## src/rtl/usb_dev_protocol_if.sv

```systemverilog
// ============================================================================
// Module      : usb_dev_protocol_if
// Description : Packet, endpoint-buffer and status signals of the device-side
//               USB protocol responder.
// Revision    : 1.0
// ============================================================================
`default_nettype none

interface usb_dev_protocol_if;
    logic [6:0]  dev_addr;
    logic [98:0] pkt_in;
    logic        pkt_in_avail;
    logic        pkt_in_corrupt;
    logic [98:0] pkt_out;
    logic        pkt_out_avail;
    logic        pkt_sent;
    logic [63:0] tx_data;
    logic        tx_data_valid;
    logic        tx_data_taken;
    logic        rx_ready;
    logic [63:0] rx_data;
    logic        rx_data_valid;
    logic        txn_done;
    logic        txn_ok;

    // master: decoder/encoder/buffer side; slave: the protocol responder
    modport master (
        output dev_addr, pkt_in, pkt_in_avail, pkt_in_corrupt, pkt_sent,
               tx_data, tx_data_valid, rx_ready,
        input  pkt_out, pkt_out_avail, tx_data_taken, rx_data, rx_data_valid,
               txn_done, txn_ok
    );

    modport slave (
        input  dev_addr, pkt_in, pkt_in_avail, pkt_in_corrupt, pkt_sent,
               tx_data, tx_data_valid, rx_ready,
        output pkt_out, pkt_out_avail, tx_data_taken, rx_data, rx_data_valid,
               txn_done, txn_ok
    );
endinterface

`default_nettype wire

```

## src/rtl/usb_dev_protocol.sv

```systemverilog
// ============================================================================
// Module      : usb_dev_protocol
// Description : Device-side USB protocol responder answering IN/OUT tokens for
//               one endpoint. Define USB_DEV_TOGGLE_EN for DATA0/DATA1 toggling.
// Revision    : 1.0
// ============================================================================
`default_nettype none

module usb_dev_protocol #(
    parameter logic [7:0] TIMEOUT_LEN = 8'd255,
    parameter logic [3:0] ENDP        = 4'd4
) (
    input  wire logic          clk,
    input  wire logic          rst_b,
    usb_dev_protocol_if.slave  bus
);

    localparam logic [7:0] SYNC      = 8'h01;
    localparam logic [7:0] PID_OUT   = 8'hE1;
    localparam logic [7:0] PID_IN    = 8'h69;
    localparam logic [7:0] PID_DATA0 = 8'hC3;
    localparam logic [7:0] PID_DATA1 = 8'h4B;
    localparam logic [7:0] PID_ACK   = 8'hD2;
    localparam logic [7:0] PID_NAK   = 8'h5A;

    typedef enum logic [2:0] {
        IDLE    = 3'd0,
        TX_DATA = 3'd1,
        TX_HS   = 3'd2,
        RX_WAIT = 3'd3,
        SEND_HS = 3'd4
    } state_t;

    state_t      state, state_nxt;
    logic [7:0]  timer, timer_nxt;
    logic [98:0] pkt_out_q, pkt_out_nxt;
    logic        avail_q, avail_nxt;
    logic        taken_q, taken_nxt;
    logic [63:0] rx_data_q, rx_data_nxt;
    logic        rxv_q, rxv_nxt;
    logic        done_q, done_nxt;
    logic        ok_q, ok_nxt;

    logic [7:0]  in_pid;
    logic [6:0]  in_addr;
    logic [3:0]  in_endp;
    logic [63:0] in_payload;
    logic        pkt_good;
    logic        is_token;
    logic        token_good;
    logic        token_match;
    logic        data_good;
    logic        timeout;
    logic [7:0]  tx_pid;
    logic        seq_ok;

    assign in_pid      = bus.pkt_in[90:83];
    assign in_addr     = bus.pkt_in[82:76];
    assign in_endp     = bus.pkt_in[75:72];
    assign in_payload  = bus.pkt_in[82:19];
    assign pkt_good    = bus.pkt_in_avail & ~bus.pkt_in_corrupt;
    assign is_token    = (in_pid == PID_IN) || (in_pid == PID_OUT);
    assign token_good  = pkt_good & is_token;
    assign token_match = pkt_good & (in_addr == bus.dev_addr) & (in_endp == ENDP);
    assign data_good   = pkt_good & ((in_pid == PID_DATA0) || (in_pid == PID_DATA1));
    assign timeout     = (timer == TIMEOUT_LEN);

`ifdef USB_DEV_TOGGLE_EN
    logic tx_tog, tx_tog_nxt;
    logic rx_tog, rx_tog_nxt;

    assign tx_pid = tx_tog ? PID_DATA1 : PID_DATA0;
    assign seq_ok = (in_pid == (rx_tog ? PID_DATA1 : PID_DATA0));

    always_ff @(posedge clk or negedge rst_b) begin
        if (!rst_b) begin
            tx_tog <= 1'b0;
            rx_tog <= 1'b0;
        end else begin
            tx_tog <= tx_tog_nxt;
            rx_tog <= rx_tog_nxt;
        end
    end
`else
    assign tx_pid = PID_DATA0;
    assign seq_ok = 1'b1;
`endif

    always_comb begin
        state_nxt   = state;
        timer_nxt   = timer;
        pkt_out_nxt = pkt_out_q;
        avail_nxt   = avail_q;
        rx_data_nxt = rx_data_q;
        taken_nxt   = 1'b0;
        rxv_nxt     = 1'b0;
        done_nxt    = 1'b0;
        ok_nxt      = 1'b0;
`ifdef USB_DEV_TOGGLE_EN
        tx_tog_nxt  = tx_tog;
        rx_tog_nxt  = rx_tog;
`endif
        case (state)
            IDLE: begin
                if (token_match && (in_pid == PID_IN)) begin
                    avail_nxt = 1'b1;
                    if (bus.tx_data_valid) begin
                        state_nxt   = TX_DATA;
                        pkt_out_nxt = {SYNC, tx_pid, bus.tx_data, 19'b0};
                    end else begin
                        state_nxt   = SEND_HS;
                        pkt_out_nxt = {SYNC, PID_NAK, 83'b0};
                    end
                end else if (token_match && (in_pid == PID_OUT)) begin
                    state_nxt = RX_WAIT;
                    timer_nxt = 8'd0;
                end
            end

            TX_DATA: begin
                if (bus.pkt_sent) begin
                    state_nxt = TX_HS;
                    avail_nxt = 1'b0;
                    timer_nxt = 8'd0;
                end
            end

            TX_HS: begin
                timer_nxt = timer + 8'd1;
                // A packet in the timeout cycle wins over the timeout
                if (bus.pkt_in_avail && !token_good) begin
                    state_nxt = IDLE;
                    done_nxt  = 1'b1;
                    if (pkt_good && (in_pid == PID_ACK)) begin
                        ok_nxt    = 1'b1;
                        taken_nxt = 1'b1;
`ifdef USB_DEV_TOGGLE_EN
                        tx_tog_nxt = ~tx_tog;
`endif
                    end
                end else if (timeout) begin
                    state_nxt = IDLE;
                    done_nxt  = 1'b1;
                end
            end

            RX_WAIT: begin
                timer_nxt = timer + 8'd1;
                if (bus.pkt_in_avail && !token_good) begin
                    state_nxt   = SEND_HS;
                    avail_nxt   = 1'b1;
                    pkt_out_nxt = {SYNC, PID_NAK, 83'b0};
                    if (data_good && !seq_ok) begin
                        // Retransmission of a payload already taken: re-ACK, drop data
                        pkt_out_nxt = {SYNC, PID_ACK, 83'b0};
                    end else if (data_good && bus.rx_ready) begin
                        pkt_out_nxt = {SYNC, PID_ACK, 83'b0};
                        rx_data_nxt = in_payload;
                        rxv_nxt     = 1'b1;
`ifdef USB_DEV_TOGGLE_EN
                        rx_tog_nxt  = ~rx_tog;
`endif
                    end
                end else if (timeout) begin
                    state_nxt = IDLE;
                    done_nxt  = 1'b1;
                end
            end

            SEND_HS: begin
                if (bus.pkt_sent) begin
                    state_nxt = IDLE;
                    avail_nxt = 1'b0;
                    done_nxt  = 1'b1;
                    ok_nxt    = (pkt_out_q[90:83] == PID_ACK);
                end
            end

            default: begin
                state_nxt = IDLE;
                avail_nxt = 1'b0;
            end
        endcase
    end

    always_ff @(posedge clk or negedge rst_b) begin
        if (!rst_b) begin
            state     <= IDLE;
            timer     <= 8'd0;
            pkt_out_q <= 99'b0;
            avail_q   <= 1'b0;
            taken_q   <= 1'b0;
            rx_data_q <= 64'b0;
            rxv_q     <= 1'b0;
            done_q    <= 1'b0;
            ok_q      <= 1'b0;
        end else begin
            state     <= state_nxt;
            timer     <= timer_nxt;
            pkt_out_q <= pkt_out_nxt;
            avail_q   <= avail_nxt;
            taken_q   <= taken_nxt;
            rx_data_q <= rx_data_nxt;
            rxv_q     <= rxv_nxt;
            done_q    <= done_nxt;
            ok_q      <= ok_nxt;
        end
    end

    assign bus.pkt_out       = pkt_out_q;
    assign bus.pkt_out_avail = avail_q;
    assign bus.tx_data_taken = taken_q;
    assign bus.rx_data       = rx_data_q;
    assign bus.rx_data_valid = rxv_q;
    assign bus.txn_done      = done_q;
    assign bus.txn_ok        = ok_q;

endmodule

`default_nettype wire

```

## src/flat_wrapper.sv

```systemverilog
// flat-port wrapper written by rule: the top's interface ports become plain ports
module usb_dev_protocol_flat 
#(
    parameter logic [7:0] TIMEOUT_LEN = 8'd255,
    parameter logic [3:0] ENDP        = 4'd4
)
  (clk, rst_b, bus_dev_addr, bus_pkt_in, bus_pkt_in_avail, bus_pkt_in_corrupt, bus_pkt_sent, bus_tx_data, bus_tx_data_valid, bus_rx_ready, bus_pkt_out, bus_pkt_out_avail, bus_tx_data_taken, bus_rx_data, bus_rx_data_valid, bus_txn_done, bus_txn_ok);
  usb_dev_protocol_if bus_i ();
  input  wire logic clk;
  input  wire logic rst_b;
  input wire logic [$bits(bus_i.dev_addr)-1:0] bus_dev_addr;
  input wire logic [$bits(bus_i.pkt_in)-1:0] bus_pkt_in;
  input wire logic [$bits(bus_i.pkt_in_avail)-1:0] bus_pkt_in_avail;
  input wire logic [$bits(bus_i.pkt_in_corrupt)-1:0] bus_pkt_in_corrupt;
  input wire logic [$bits(bus_i.pkt_sent)-1:0] bus_pkt_sent;
  input wire logic [$bits(bus_i.tx_data)-1:0] bus_tx_data;
  input wire logic [$bits(bus_i.tx_data_valid)-1:0] bus_tx_data_valid;
  input wire logic [$bits(bus_i.rx_ready)-1:0] bus_rx_ready;
  output wire logic [$bits(bus_i.pkt_out)-1:0] bus_pkt_out;
  output wire logic [$bits(bus_i.pkt_out_avail)-1:0] bus_pkt_out_avail;
  output wire logic [$bits(bus_i.tx_data_taken)-1:0] bus_tx_data_taken;
  output wire logic [$bits(bus_i.rx_data)-1:0] bus_rx_data;
  output wire logic [$bits(bus_i.rx_data_valid)-1:0] bus_rx_data_valid;
  output wire logic [$bits(bus_i.txn_done)-1:0] bus_txn_done;
  output wire logic [$bits(bus_i.txn_ok)-1:0] bus_txn_ok;
  assign bus_i.dev_addr = bus_dev_addr;
  assign bus_i.pkt_in = bus_pkt_in;
  assign bus_i.pkt_in_avail = bus_pkt_in_avail;
  assign bus_i.pkt_in_corrupt = bus_pkt_in_corrupt;
  assign bus_i.pkt_sent = bus_pkt_sent;
  assign bus_i.tx_data = bus_tx_data;
  assign bus_i.tx_data_valid = bus_tx_data_valid;
  assign bus_i.rx_ready = bus_rx_ready;
  assign bus_pkt_out = bus_i.pkt_out;
  assign bus_pkt_out_avail = bus_i.pkt_out_avail;
  assign bus_tx_data_taken = bus_i.tx_data_taken;
  assign bus_rx_data = bus_i.rx_data;
  assign bus_rx_data_valid = bus_i.rx_data_valid;
  assign bus_txn_done = bus_i.txn_done;
  assign bus_txn_ok = bus_i.txn_ok;
  usb_dev_protocol #(.TIMEOUT_LEN(TIMEOUT_LEN), .ENDP(ENDP)) u_core (.clk(clk), .rst_b(rst_b), .bus(bus_i));
endmodule
```

## config.mk

```make
export PLATFORM = asap7
export DESIGN_NAME = usb_dev_protocol_flat
export DESIGN_NICKNAME = d
export VERILOG_FILES = /design/src/rtl/usb_dev_protocol_if.sv /design/src/rtl/usb_dev_protocol.sv /design/src/flat_wrapper.sv
export SDC_FILE = /design/constraint.sdc
export NUM_CORES = 1
export LEC_CHECK = 0
export BUFFER_PORTS_ARGS = -buffer_cell BUFx2_ASAP7_75t_R
export CAP_MARGIN = 0
export CORE_ASPECT_RATIO = 1.4
export CORE_MARGIN = 1
export CORE_UTILIZATION = 35
export CORNER = BC
export CTS_BUF_LIST = BUFx8_ASAP7_75t_R BUFx16f_ASAP7_75t_R
export DETAILED_ROUTE_END_ITERATION = 7
export PLACE_DENSITY_LB_ADDON = 0.25
export SLEW_MARGIN = 20
export SYNTH_ARGS = -nofsm -noshare
export SYNTH_HDL_FRONTEND = slang
export SYNTH_SLANG_ARGS = --single-unit
export TNS_END_PERCENT = 30
```

## constraint.sdc

```tcl
# times in ps, capacitances in fF
create_clock -name clk -period 305 [get_ports clk]
set_input_delay 15.25 -clock clk [delete_from_list [all_inputs] [get_ports clk]]
set_output_delay 15.25 -clock clk [all_outputs]
set_load 5 [all_outputs]
```

== Word level (Yosys, flattened, before mapping) ==
Cells that the tools add are included.
Word-level totals
  flip-flop bits (word level): 179
  latch bits: 0
  memory bits (writable): 0
  memory bits (read-only): 0
  bits of input ports: 177
  output and inout port bits: 168
  memories kept: 0
Operators by class
  add/subtract/negate cells: 1
  multiply operators: 0
  divide/modulo/power cells: 0
  order comparisons: 0
  equal/unequal tests: 21
  shifts and indexed selects: 0
  mux-type cells: 35
  bitwise gates (word level): 7
  reduce and logical (&&, ||, !) cells: 18
Operators with widths (number)
  $mux W99: 2
  $pmux W99 S2: 1
  $mux W91: 2
  $eq A8 B8 Y1 const B: 5
  $mux W3: 8
  $mux W8: 3
  $pmux W8 S3: 1
  $eq A8 B7 Y1 const B: 2
  $pmux W3 S5: 1
  $mux W1: 14
  $reduce_and A3 Y1: 3
  $add A8 B1 Y8 const B: 1
  $ne A2 B1 Y1 const B: 4
  $reduce_and A4 Y1: 2
  $eq A7 B7 Y1: 1
  $eq A3 B2 Y1 const B: 2
  $ne A2 B2 Y1 const B: 3
  $and A1 B1 Y1: 5
  $logic_and A1 B1 Y1: 5
  $eq A4 B3 Y1 const B: 1
  $pmux W1 S4: 1
  $reduce_or A2 Y1: 2
  $eq A3 B1 Y1 const B: 1
  $eq A3 B3 Y1 const B: 1
  other kinds (9): 11

== Depth between registers and ports, before layout ==
Gate-level depths: netlist (run 1).
  depth after elaboration: 8
  depth in mapped cells: 8
  mapped depth without buffers: 6

== Worst setup path after synthesis (run 1) ==
Ideal clock, no wire load.
  path kind: flip-flop to flip-flop
  start point: register u_core.state[0]
  end point: register u_core.rx_data_q[13], in the netlist u_core.bus.rx_data[13]
  library setup time: 14.7 ps
  arrival: 184.3 ps
  slack: 106.0 ps
  stages on the path, launching flop included: 9
  buffers on the path: 3
  cell sequence: DFFASRHQNx1 > BUFx2 > INVx1 > AND4x1 > NAND3x1 > BUFx2 > BUFx3 > NAND2x1 > OA21x2
On the way
  longest elaborated chain between the ends: 2
Ends and longest elaborated chain
  start, declared: line usb_dev_protocol.sv:34  | state_t state, state_nxt;
  start signal, assigned: line usb_dev_protocol.sv:198  | state <= state_nxt;
  $eq A3 B2 Y1: line usb_dev_protocol.sv:103  | case (state)
  $reduce_and A3 Y1 (no line)
  end signal, assigned: line usb_dev_protocol.sv:203  | rx_data_q <= rx_data_nxt;
  end, declared: line usb_dev_protocol.sv:39  | logic [63:0] rx_data_q, rx_data_nxt;
No other way between the ends.
A chain may end at the register's enable or synchronous reset.

== Final worst setup path (run 1) ==
  start point: register u_core.state[1]
  end point: register u_core.rx_data_q[23], in the netlist u_core.bus.rx_data[23]
The elaborated chain is that of the path after synthesis.

==> results of run 1 <==
[layer usage]
| metal | up-vias | share of wire, % | GRT usage (%) |
|---|---|---|---|
| M3 | 631 | 47 | 16.3 |
| M4 | 128 | 14 | 5.37 |
| M7 | - | 0 | 0 |
| M6 | 0 | 0 | 0 |
| M2 | 4840 | 35 | 18.1 |
| M1 | 3577 | - | - |
| M5 | 0 | 4.6 | 3.67 |
[flip-flops by register name, indices dropped and copies added (netlist names)]
| register | count |
|---|---|
| u_core.bus.pkt_out | 69 |
| u_core.bus.rx_data_valid | 1 |
| u_core.bus.txn_done | 1 |
| u_core.bus.pkt_out_avail | 1 |
| u_core.bus.txn_ok | 1 |
| u_core.timer | 8 |
| u_core.state | 3 |
| u_core.bus.rx_data | 64 |
| u_core.bus.tx_data_taken | 1 |
[stage by stage]
| stage | setup WS [ps] | total power [mW] | instance area [sq um] |
|---|---|---|---|
| finish | 66.8 | 2.05 | 167 |
| global placement | 84.6 | 1.06 | 131 |
| global route | 59.8 | 2.12 | 167 |
| floorplan | 106 | 0.969 | 109 |
| detailed placement | 82.8 | 1.07 | 131 |
| CTS | 72.4 | 2.04 | 157 |
[synthesized netlist by cell type (6+ instances only)]
master,instances
AND2x2,8
AND3x1,8
AND4x1,9
AO21x1,8
AO22x1,35
AO22x2,31
BUFx2,50
BUFx6f,6
DFFASRHQNx1,149
INVx1,164
NAND2x1,69
OA21x2,73
OAI22x1,7
XNOR2x2,7
[how the worst max path moves through the flow]
stage,startpoint,endpoint,slack (ps),depth (start not counted)
6_report,u_core.state[1]$_DFFE_PN0P_,u_core.bus.rx_data[23]$_DFFE_PN0P_,67,8
3_5_place_dp,bus_pkt_in[86],u_core.bus.rx_data[26]$_DFFE_PN0P_,83,8
2_1_floorplan,u_core.state[0]$_DFFE_PN0P_,u_core.bus.rx_data[13]$_DFFE_PN0P_,106,8
4_1_cts,u_core.state[1]$_DFFE_PN0P_,u_core.bus.rx_data[28]$_DFFE_PN0P_,72,8
5_1_grt,u_core.state[1]$_DFFE_PN0P_,u_core.bus.rx_data[35]$_DFFE_PN0P_,60,8
3_3_place_gp,bus_pkt_in[86],u_core.bus.rx_data[20]$_DFFE_PN0P_,85,8
[critical path: cells and delay by family, from the launching register on]
kind | cells | cell delay, ps
AO/OA/AOI/OAI | 1 | 17
buffers and inverters | 3 | 63
AND/OR/NAND/NOR | 4 | 91
flip-flops | 1 | 42
[final cells by class]
type	instances	share of cell area, %
multi-input cells	290	19.3
clock inverters	11	0.646
tie cells	177	4.63
flip-flops and latches	149	33.8
clock buffers	21	3.59
well taps	148	2.58
inverters	164	4.29
repair buffers	703	31.1
[power by group]
| part | switching (mW) | internal (mW) | leakage [nW] |
|---|---|---|---|
| registers | 0.0402 | 0.587 | 17.0 |
| logic | 0.274 | 0.234 | 76.1 |
| clock network | 0.343 | 0.576 | 6.60 |
[logic make-up after synthesis]
group | synth area share [%]
buf+inv | 12.1
xor+xnor | 1.44
other cells | 0.0866
flops | 55.9
simple gates | 10.9
compound gates | 19.5
==> impl_metrics.json, run 1 <==
{
  "finalWirelength_mm": 2.71,
  "cts_resized": 0,
  "slowest_delay_ps": 42,
  "synth_cells": 667,
  "cts_setup_buffers": 0,
  "hold_path_depth": 5,
  "num_io_pins": 345,
  "required_ps": 349,
  "areaGrowthSynthToFinish_pct": 65.4,
  "die_w_microns": 16.4,
  "final_period_minus_worst_setup_slack_ps": 238,
  "numPortBuffers": 289,
  "tns_ps": 0,
  "regArea_sq_um": 56.5,
  "drt-initial-drc-count": 136,
  "syn-cell-area_sq_um": 101,
  "cts_root_buf": "BUFx8",
  "overflow": 0,
  "grt_max_degree": 69,
  "r2r-end": "u_core.bus.rx_data[23]$_DFFE_PN0P_",
  "cap_violations": 0,
  "htreeDepth": 4,
  "finClkSkew_ps": 3.70,
  "wl_m4_microns": 373,
  "routedWlPerCell_microns": 1.63,
  "viasPerCell": 5.52,
  "gp_congestion": 0.548,
  "setup.worst_path.start_class": "register",
  "antenna_left": 0,
  "async_flop_share_pct": 100,
  "status": "completed",
  "holdCritStartpoint": "bus_tx_data[28]",
  "power.density_mw_per_mm2": 12300,
  "antennaDiodeCount": 0,
  "start_util_pct": 35.3,
  "arrival_ps": 282,
  "hold_end": "u_core.bus.pkt_out[47]$_DFFE_PN0P_",
  "layout_common_cells": "688 x BUFx2, 165 x INVx1, 149 x DFFASRHQNx1, 149 x TIEHIx1, 73 x OA21x2",
  "ys_top_cells_by_area": "DFFASRHQNx1 56%, OA21x2 7.4%, INVx1 7.1%",
  "utilization_pct": 58.5,
  "hold_buffers": 255,
  "nFillCells": 1434,
  "yosys_warnings": 1,
  "ys_ff_latch": 149,
  "clock_sinks": 149,
  "synth_area_per_cell_sq_um": 0.151,
  "multi_input_area_sq_um": 32.3,
  "row_count": 74,
  "tightest_slew_ps": 119,
  "p_leak_nw": 99.7,
  "setup.worst_path.end_class": "register",
  "hold_slack_ps": 1.92,
  "grt_pass1_vias": 8258,
  "relSlewSlack_pct": 62.9,
  "rrSetupSlack_ps": 67,
  "finalHoldViolations": 0,
  "netlist.area_leader.share_pct": 55.9,
  "rsz0062_at_grt": "false",
  "cts_max_path_buffers": 2,
  "synth-seq-area-share_pct": 55.9,
  "min_period_over_period_pct": 78.1,
  "fmax_mhz": 4200,
  "first_pass_iters": 4,
  "grt_pass1_wl_mm": 4.07,
  "reg2reg_depth": 8,
  "clk_pin_slew_ps": 10,
  "rr_startpoint": "u_core.state[1]$_DFFE_PN0P_",
  "finalSetupViolations": 0,
  "final_nets": 1679,
  "path_cells": "INVx1 -> AND2x2 -> AND4x1 -> NAND3x2 -> BUFx6f -> NAND2x1 -> OA21x2 -> BUFx2",
  "wl_m2_microns": 951,
  "synthFlopType": "DFFASRHQNx1",
  "critPathKind": "reg -> reg",
  "drcViolationCount": 0,
  "crit_slowest_cell": "DFFASRHQNx1",
  "fin_cells": 1663,
  "finalMaxSlewViolations": 0,
  "place.detailed.hpwl_mm": 1.79,
  "dpl.cell_count": 1231,
  "worstPathMaxFanout": 29,
  "core-area_sq_um": 286,
  "insertion_delay_ps": 58,
  "vias": 9176,
  "cts-buffers-inserted": 17,
  "drive_above_1_share_pct": 56.8,
  "final_common_cell": "BUFx2",
  "cts_tree": "built",
  "peakVddDrop_v": 0.00558,
  "ys_types": 34,
  "yosys.area.top_type": "DFFASRHQNx1",
  "hp-class": "in -> reg",
  "dieArea_sq_um": 362,
  "grtUsageTotal_pct": 8.73,
  "wl_m3_mm": 1.27,
  "die_h_microns": 22.1
}
(Power assumes the default switching activity.)
==> inputs of run 2 (changes only) <==
clock period = 230 ps   (was 305 ps; I/O delays follow)
==> run 2 against run 1 <==
Clock skew rose by 1.0 ps; global-route usage grew 0.15 points; critical path type unchanged; setup slack got worse by 59 ps; register-to-register slack worse by 59 ps; sequential cell count unchanged; first-iteration DRC count up 17%; utilization up 1.7 points; clock-buffer cell count down 1; highest routed layer unchanged; clock power is 31% higher; via count grew 4.5%; design area rose by 3.0%; die area did not move.
==> impl_metrics.json, run 2 (synthesis gave the netlist of run 1 again) <==
{
  "utilization_pct": 60.2,
  "path_cells": "INVx1 -> AND2x2 -> AND4x1 -> NAND3x2 -> BUFx6f -> NAND2x1 -> OA21x2 -> BUFx2",
  "antenna_left": 0,
  "crit_slowest_cell": "DFFASRHQNx1",
  "grt_pass1_wl_mm": 4.13,
  "overflow": 0,
  "status": "completed",
  "rsz0062_at_grt": "false",
  "slowest_delay_ps": 42,
  "cap_violations": 0,
  "finalMaxSlewViolations": 0,
  "die_w_microns": 16.4,
  "wl_m3_mm": 1.34,
  "drive_above_1_share_pct": 58.7,
  "num_io_pins": 345,
  "row_count": 74,
  "wl_m4_microns": 403,
  "htreeDepth": 4,
  "drcViolationCount": 0,
  "relSlewSlack_pct": 70.6,
  "top_layer": "M5",
  "grt_max_degree": 39,
  "largest_register_ffs": 69,
  "drt-initial-drc-count": 159,
  "critPathKind": "reg -> reg",
  "clock_sinks": 149,
  "regArea_sq_um": 56.5,
  "wl_m2_microns": 988,
  "viasPerCell": 5.53,
  "numPortBuffers": 289,
  "setup.worst_path.start_class": "register",
  "required_ps": 273,
  "dpl.cell_count": 1239,
  "cts_root_buf": "BUFx8",
  "p_leak_nw": 103,
  "finalHoldViolations": 0,
  "grt_pass1_vias": 8319,
  "start_util_pct": 35.3,
  "dieArea_sq_um": 362,
  "final_common_cell": "BUFx2",
  "finalWirelength_mm": 2.85,
  "cts-buffers-inserted": 17,
  "gp_congestion": 0.557,
  "min_period_over_period_pct": 96.6,
  "vias": 9587,
  "routedWlPerCell_microns": 1.64,
  "final_period_minus_worst_setup_slack_ps": 222,
  "cts_tree": "built",
  "nFillCells": 1407,
  "first_pass_iters": 4,
  "finalSetupViolations": 0,
  "dpl_cell_area_sq_um": 132,
  "peakVddDrop_v": 0.00680,
  "cts_setup_buffers": 0,
  "tns_ps": 0,
  "multi_input_area_sq_um": 32.3,
  "finClkSkew_ps": 4.70,
  "power.density_mw_per_mm2": 16000,
  "hp-class": "in -> reg",
  "areaGrowthSynthToFinish_pct": 70.3,
  "antennaDiodeCount": 0,
  "cts_max_path_buffers": 2,
  "fmax_mhz": 4500,
  "die_h_microns": 22.1,
  "insertion_delay_ps": 59,
  "arrival_ps": 265,
  "grtUsageTotal_pct": 8.89,
  "design_area_sq_um": 172,
  "core-area_sq_um": 286,
  "final_nets": 1750,
  "place.detailed.hpwl_mm": 1.86,
  "worstPathMaxFanout": 27,
  "clk_pin_slew_ps": 10,
  "layout_common_cells": "751 x BUFx2, 165 x INVx1, 149 x DFFASRHQNx1, 149 x TIEHIx1, 73 x OA21x2",
  "fin_cells": 1734,
  "setup.worst_path.end_class": "register",
  "tightest_slew_ps": 94.2
}
-- run 2: critical path: cells and delay by family, from the launching register on --
kind | cells | cell delay (ps)
flops | 1 | 42
simple gates | 4 | 83
buf+inv | 3 | 49
compound gates | 1 | 17
-- run 2: final cells by class --
type,count,area share (%)
Timing Repair Buffer,774,33.3
Clock inverter,12,0.551
Clock buffer,20,3.39
Tap cell,148,2.51
Multi-Input combinational cell,290,18.8
Inverter,164,4.17
Sequential cell,149,32.8
Tie cell,177,4.50
-- run 2: report_power, final --
part	internal (mW)	switching (mW)	leakage, nW
clock	0.748	0.456	6.50
combinational	0.345	0.377	79.6
sequential	0.779	0.0512	17.0
-- run 2: metal layers --
layer,GRT usage (%),up-vias
M5,3.14,0
M2,18.5,5035
M3,17.1,708
M1,-,3720
M4,5.24,124
M6,0,0
M7,0,-
-- run 2: per-stage QoR --
step / total power, mW / hold slack [ps] / worst slack [ps]
detailed placement: 1.43 / 19.6 / 15.2
CTS: 2.71 / -36.4 / 7.30
global route: 2.84 / -0.175 / 0.193
floorplan: 1.28 / -5.40 / 31.0
finish: 2.76 / 1.40 / 7.85
global placement: 1.43 / 19.5 / 16.3
-- run 2: final timing paths --
kind,from,end,slack (ps),cells past startpoint
worst max-delay path,u_core.state[1]$_DFFE_PN0P_,u_core.bus.rx_data[54]$_DFFE_PN0P_,8,8
worst min-delay path,bus_pkt_in[90],u_core.bus.tx_data_taken$_DFF_PN0_,1,4
worst max register to register,u_core.state[1]$_DFFE_PN0P_,u_core.bus.rx_data[54]$_DFFE_PN0P_,8,8
worst min register to register,u_core.bus.pkt_out[90]$_DFFE_PN0P_,u_core.bus.pkt_out[90]$_DFFE_PN0P_,40,1
max in group asynchronous,rst_b,u_core.timer[1]$_DFFE_PN0P_,181,5
min in group asynchronous,rst_b,u_core.bus.pkt_out[90]$_DFFE_PN0P_,5,5
-- run 2: what timing repair did --
| item | CTS | global route |
|---|---|---|
| hold endpoints to repair | 212 | 106 |
| hold buffers | 256 | 207 |
| setup endpoints to repair | 0 | 3 |
| gates resized for setup | 0 | 1 |
==> inputs of run 3 (changes only) <==
CTS_BUF_LIST = BUFx16f_ASAP7_75t_R   (was BUFx8_ASAP7_75t_R BUFx16f_ASAP7_75t_R)
clock period = 220 ps   (was 230 ps; I/O delays follow)
==> run 3 against run 2 <==
Total power rose by 2.5%; hold slack improved by 0.66 ps; sequential share of layout area is 0.77 points higher; register-to-register slack worse by 5 ps; first-iteration DRC count down 15%; sequential power is 4.1% higher; clock skew is 3.0 ps higher; non-clock buffer count down 64; critical path depth is 2 lower; utilization decreased by 1.4 points; largest power group unchanged.
==> impl_metrics.json, run 3 (synthesis gave the netlist of run 1 again) <==
{
  "worstPathMaxFanout": 27,
  "drcViolationCount": 0,
  "drt-initial-drc-count": 135,
  "status": "completed",
  "critical_path.most_common_cell": "BUFx3",
  "clock_power_share_pct": 42.2,
  "dpl_cell_area_sq_um": 132,
  "final_period_minus_worst_setup_slack_ps": 217,
  "antennaDiodeCount": 0,
  "path_cells": "BUFx3 -> AND2x2 -> AND4x1 -> BUFx3 -> AO22x2 -> BUFx2",
  "finalHoldViolations": 0,
  "gp_congestion": 0.549,
  "areaGrowthSynthToFinish_pct": 66.4,
  "slowest_delay_ps": 44,
  "setup.worst_path.start_class": "register",
  "crit_slowest_cell": "DFFASRHQNx1",
  "cts-buffers-inserted": 17,
  "fmax_mhz": 4610,
  "swShare_pct": 32.3,
  "peakVddDrop_v": 0.00859,
  "final_nets": 1687,
  "viasPerCell": 5.56,
  "numPortBuffers": 289,
  "rsz0062_at_grt": "true",
  "finClkSkew_ps": 7.71,
  "routedWlPerCell_microns": 1.72,
  "hp-class": "in -> reg",
  "htreeDepth": 4,
  "cts_root_buf": "BUFx16f",
  "cap_violations": 0,
  "finalMaxSlewViolations": 0,
  "tightest_slew_ps": 129,
  "switchingPower_uw": 913,
  "grt_pass1_vias": 8356,
  "grt_max_degree": 45,
  "grtUsageTotal_pct": 8.87,
  "largest_register_ffs": 69,
  "dieArea_sq_um": 362,
  "place.detailed.hpwl_mm": 1.84,
  "row_count": 74,
  "cts_max_path_buffers": 2,
  "p_leak_nw": 100,
  "num_io_pins": 345,
  "min_period_over_period_pct": 98.6,
  "die_h_microns": 22.1,
  "power_mw": 2.82,
  "layout_common_cells": "681 x BUFx2, 165 x INVx1, 149 x DFFASRHQNx1, 149 x TIEHIx1, 73 x OA21x2",
  "insertion_delay_ps": 50,
  "final_common_cell": "BUFx2",
  "relSlewSlack_pct": 59.8,
  "cts_tree": "built",
  "first_pass_iters": 4,
  "seqPwrFrac_pct": 30.6,
  "setup.worst_path.end_class": "register",
  "overflow": 0,
  "finalSetupViolations": 0,
  "crit_family": "buffers and inverters",
  "clock_sinks": 149,
  "drive_above_1_share_pct": 57.0,
  "clk_pin_slew_ps": 9,
  "required_ps": 251,
  "power.density_mw_per_mm2": 16800,
  "start_util_pct": 35.3,
  "p_int_mw": 1.91,
  "design_area_sq_um": 168,
  "critPathKind": "reg -> reg",
  "crit_buf_inv": 3,
  "vias": 9278,
  "finalWirelength_mm": 2.88,
  "grt_pass1_wl_mm": 4.11,
  "comb_power_share_pct": 27.2,
  "arrival_ps": 248,
  "core-area_sq_um": 286,
  "die_w_microns": 16.4,
  "antenna_left": 0
}
==> run 3: changes by cell type in the layout (fill, tap and decap cells not counted), sizes merged <==
cell / previous run / this run
INV: 176 / 177
NAND3: 1 / 2
BUF: 794 / 727
==> run 3: final cells by class <==
cell class / instances / area, sq um
fillers: 1391 / 118
flip-flops and latches: 149 / 56.5
repair buffers: 710 / 53.4
multi-input cells: 291 / 32.7
tie cells: 177 / 7.74
inverters: 164 / 7.19
clock buffers: 17 / 5.45
well taps: 148 / 4.32
clock inverters: 13 / 0.889
==> run 3: path summary, 6_finish.rpt <==
kind	startpoint	to	slack (ps)	depth (start not counted)
setup / recovery	u_core.state[2]$_DFFE_PN0P_	u_core.bus.pkt_out[77]$_DFFE_PN0P_	3	6
hold / removal	bus_pkt_in[55]	u_core.bus.rx_data[36]$_DFFE_PN0P_	2	4
setup reg to reg	u_core.state[2]$_DFFE_PN0P_	u_core.bus.pkt_out[77]$_DFFE_PN0P_	3	6
hold reg to reg	u_core.bus.pkt_out[90]$_DFFE_PN0P_	u_core.bus.pkt_out[90]$_DFFE_PN0P_	40	1
max in group asynchronous	rst_b	u_core.bus.pkt_out[89]$_DFFE_PN0P_	156	4
min in group asynchronous	rst_b	u_core.timer[0]$_DFFE_PN0P_	5	4
==> run 3: tightest hold or removal path, cell delays in order <==
cell and delay [ps]:
BUFx2 11, BUFx2 12, BUFx2 12, OA21x2 16
==> run 3: timing repair <==
item / CTS / global route
hold endpoints to repair: 172 / 99
hold buffers: 257 / 135
setup buffers: 0 / 3
gates resized for setup: 0 / 13
endpoints found under the setup margin: 0 / 36
==> run 3: per-layer routing <==
metal | routed length, microns | track usage [%] | vias up | share of wire (%)
M7 | 0 | 0 | - | 0
M6 | 0 | 0 | 0 | 0
M5 | 107 | 3.14 | 0 | 3.7
M4 | 402 | 5.55 | 127 | 14
M3 | 1370 | 16.9 | 674 | 48
M2 | 995 | 18.3 | 4885 | 35
M1 | - | - | 3592 | -
==> run 3: power groups by stage <==
stage	logic (mW)	registers [mW]	clock network (mW)
final	0.768	0.864	1.19
after global routing	0.799	0.867	1.25
after CTS	0.697	0.863	1.20
after detailed placement	0.623	0.877	0
after global placement	0.620	0.876	0
after floorplan	0.465	0.879	0
==> run 3: stage by stage <==
stage,setup TNS [ps],hold WS (ps),instances,utilization [%],worst slack [ps]
after detailed placement,0,24.6,1239,46.1,7.82
after CTS,0,-25.3,1526,54.8,2.75
after floorplan,0,-5.90,842,-,21.0
after global routing,-2.48,0.138,1669,58.8,-1.10
final,0,2.06,1669,58.8,3.15
after global placement,0,24.4,1239,46.1,9.36
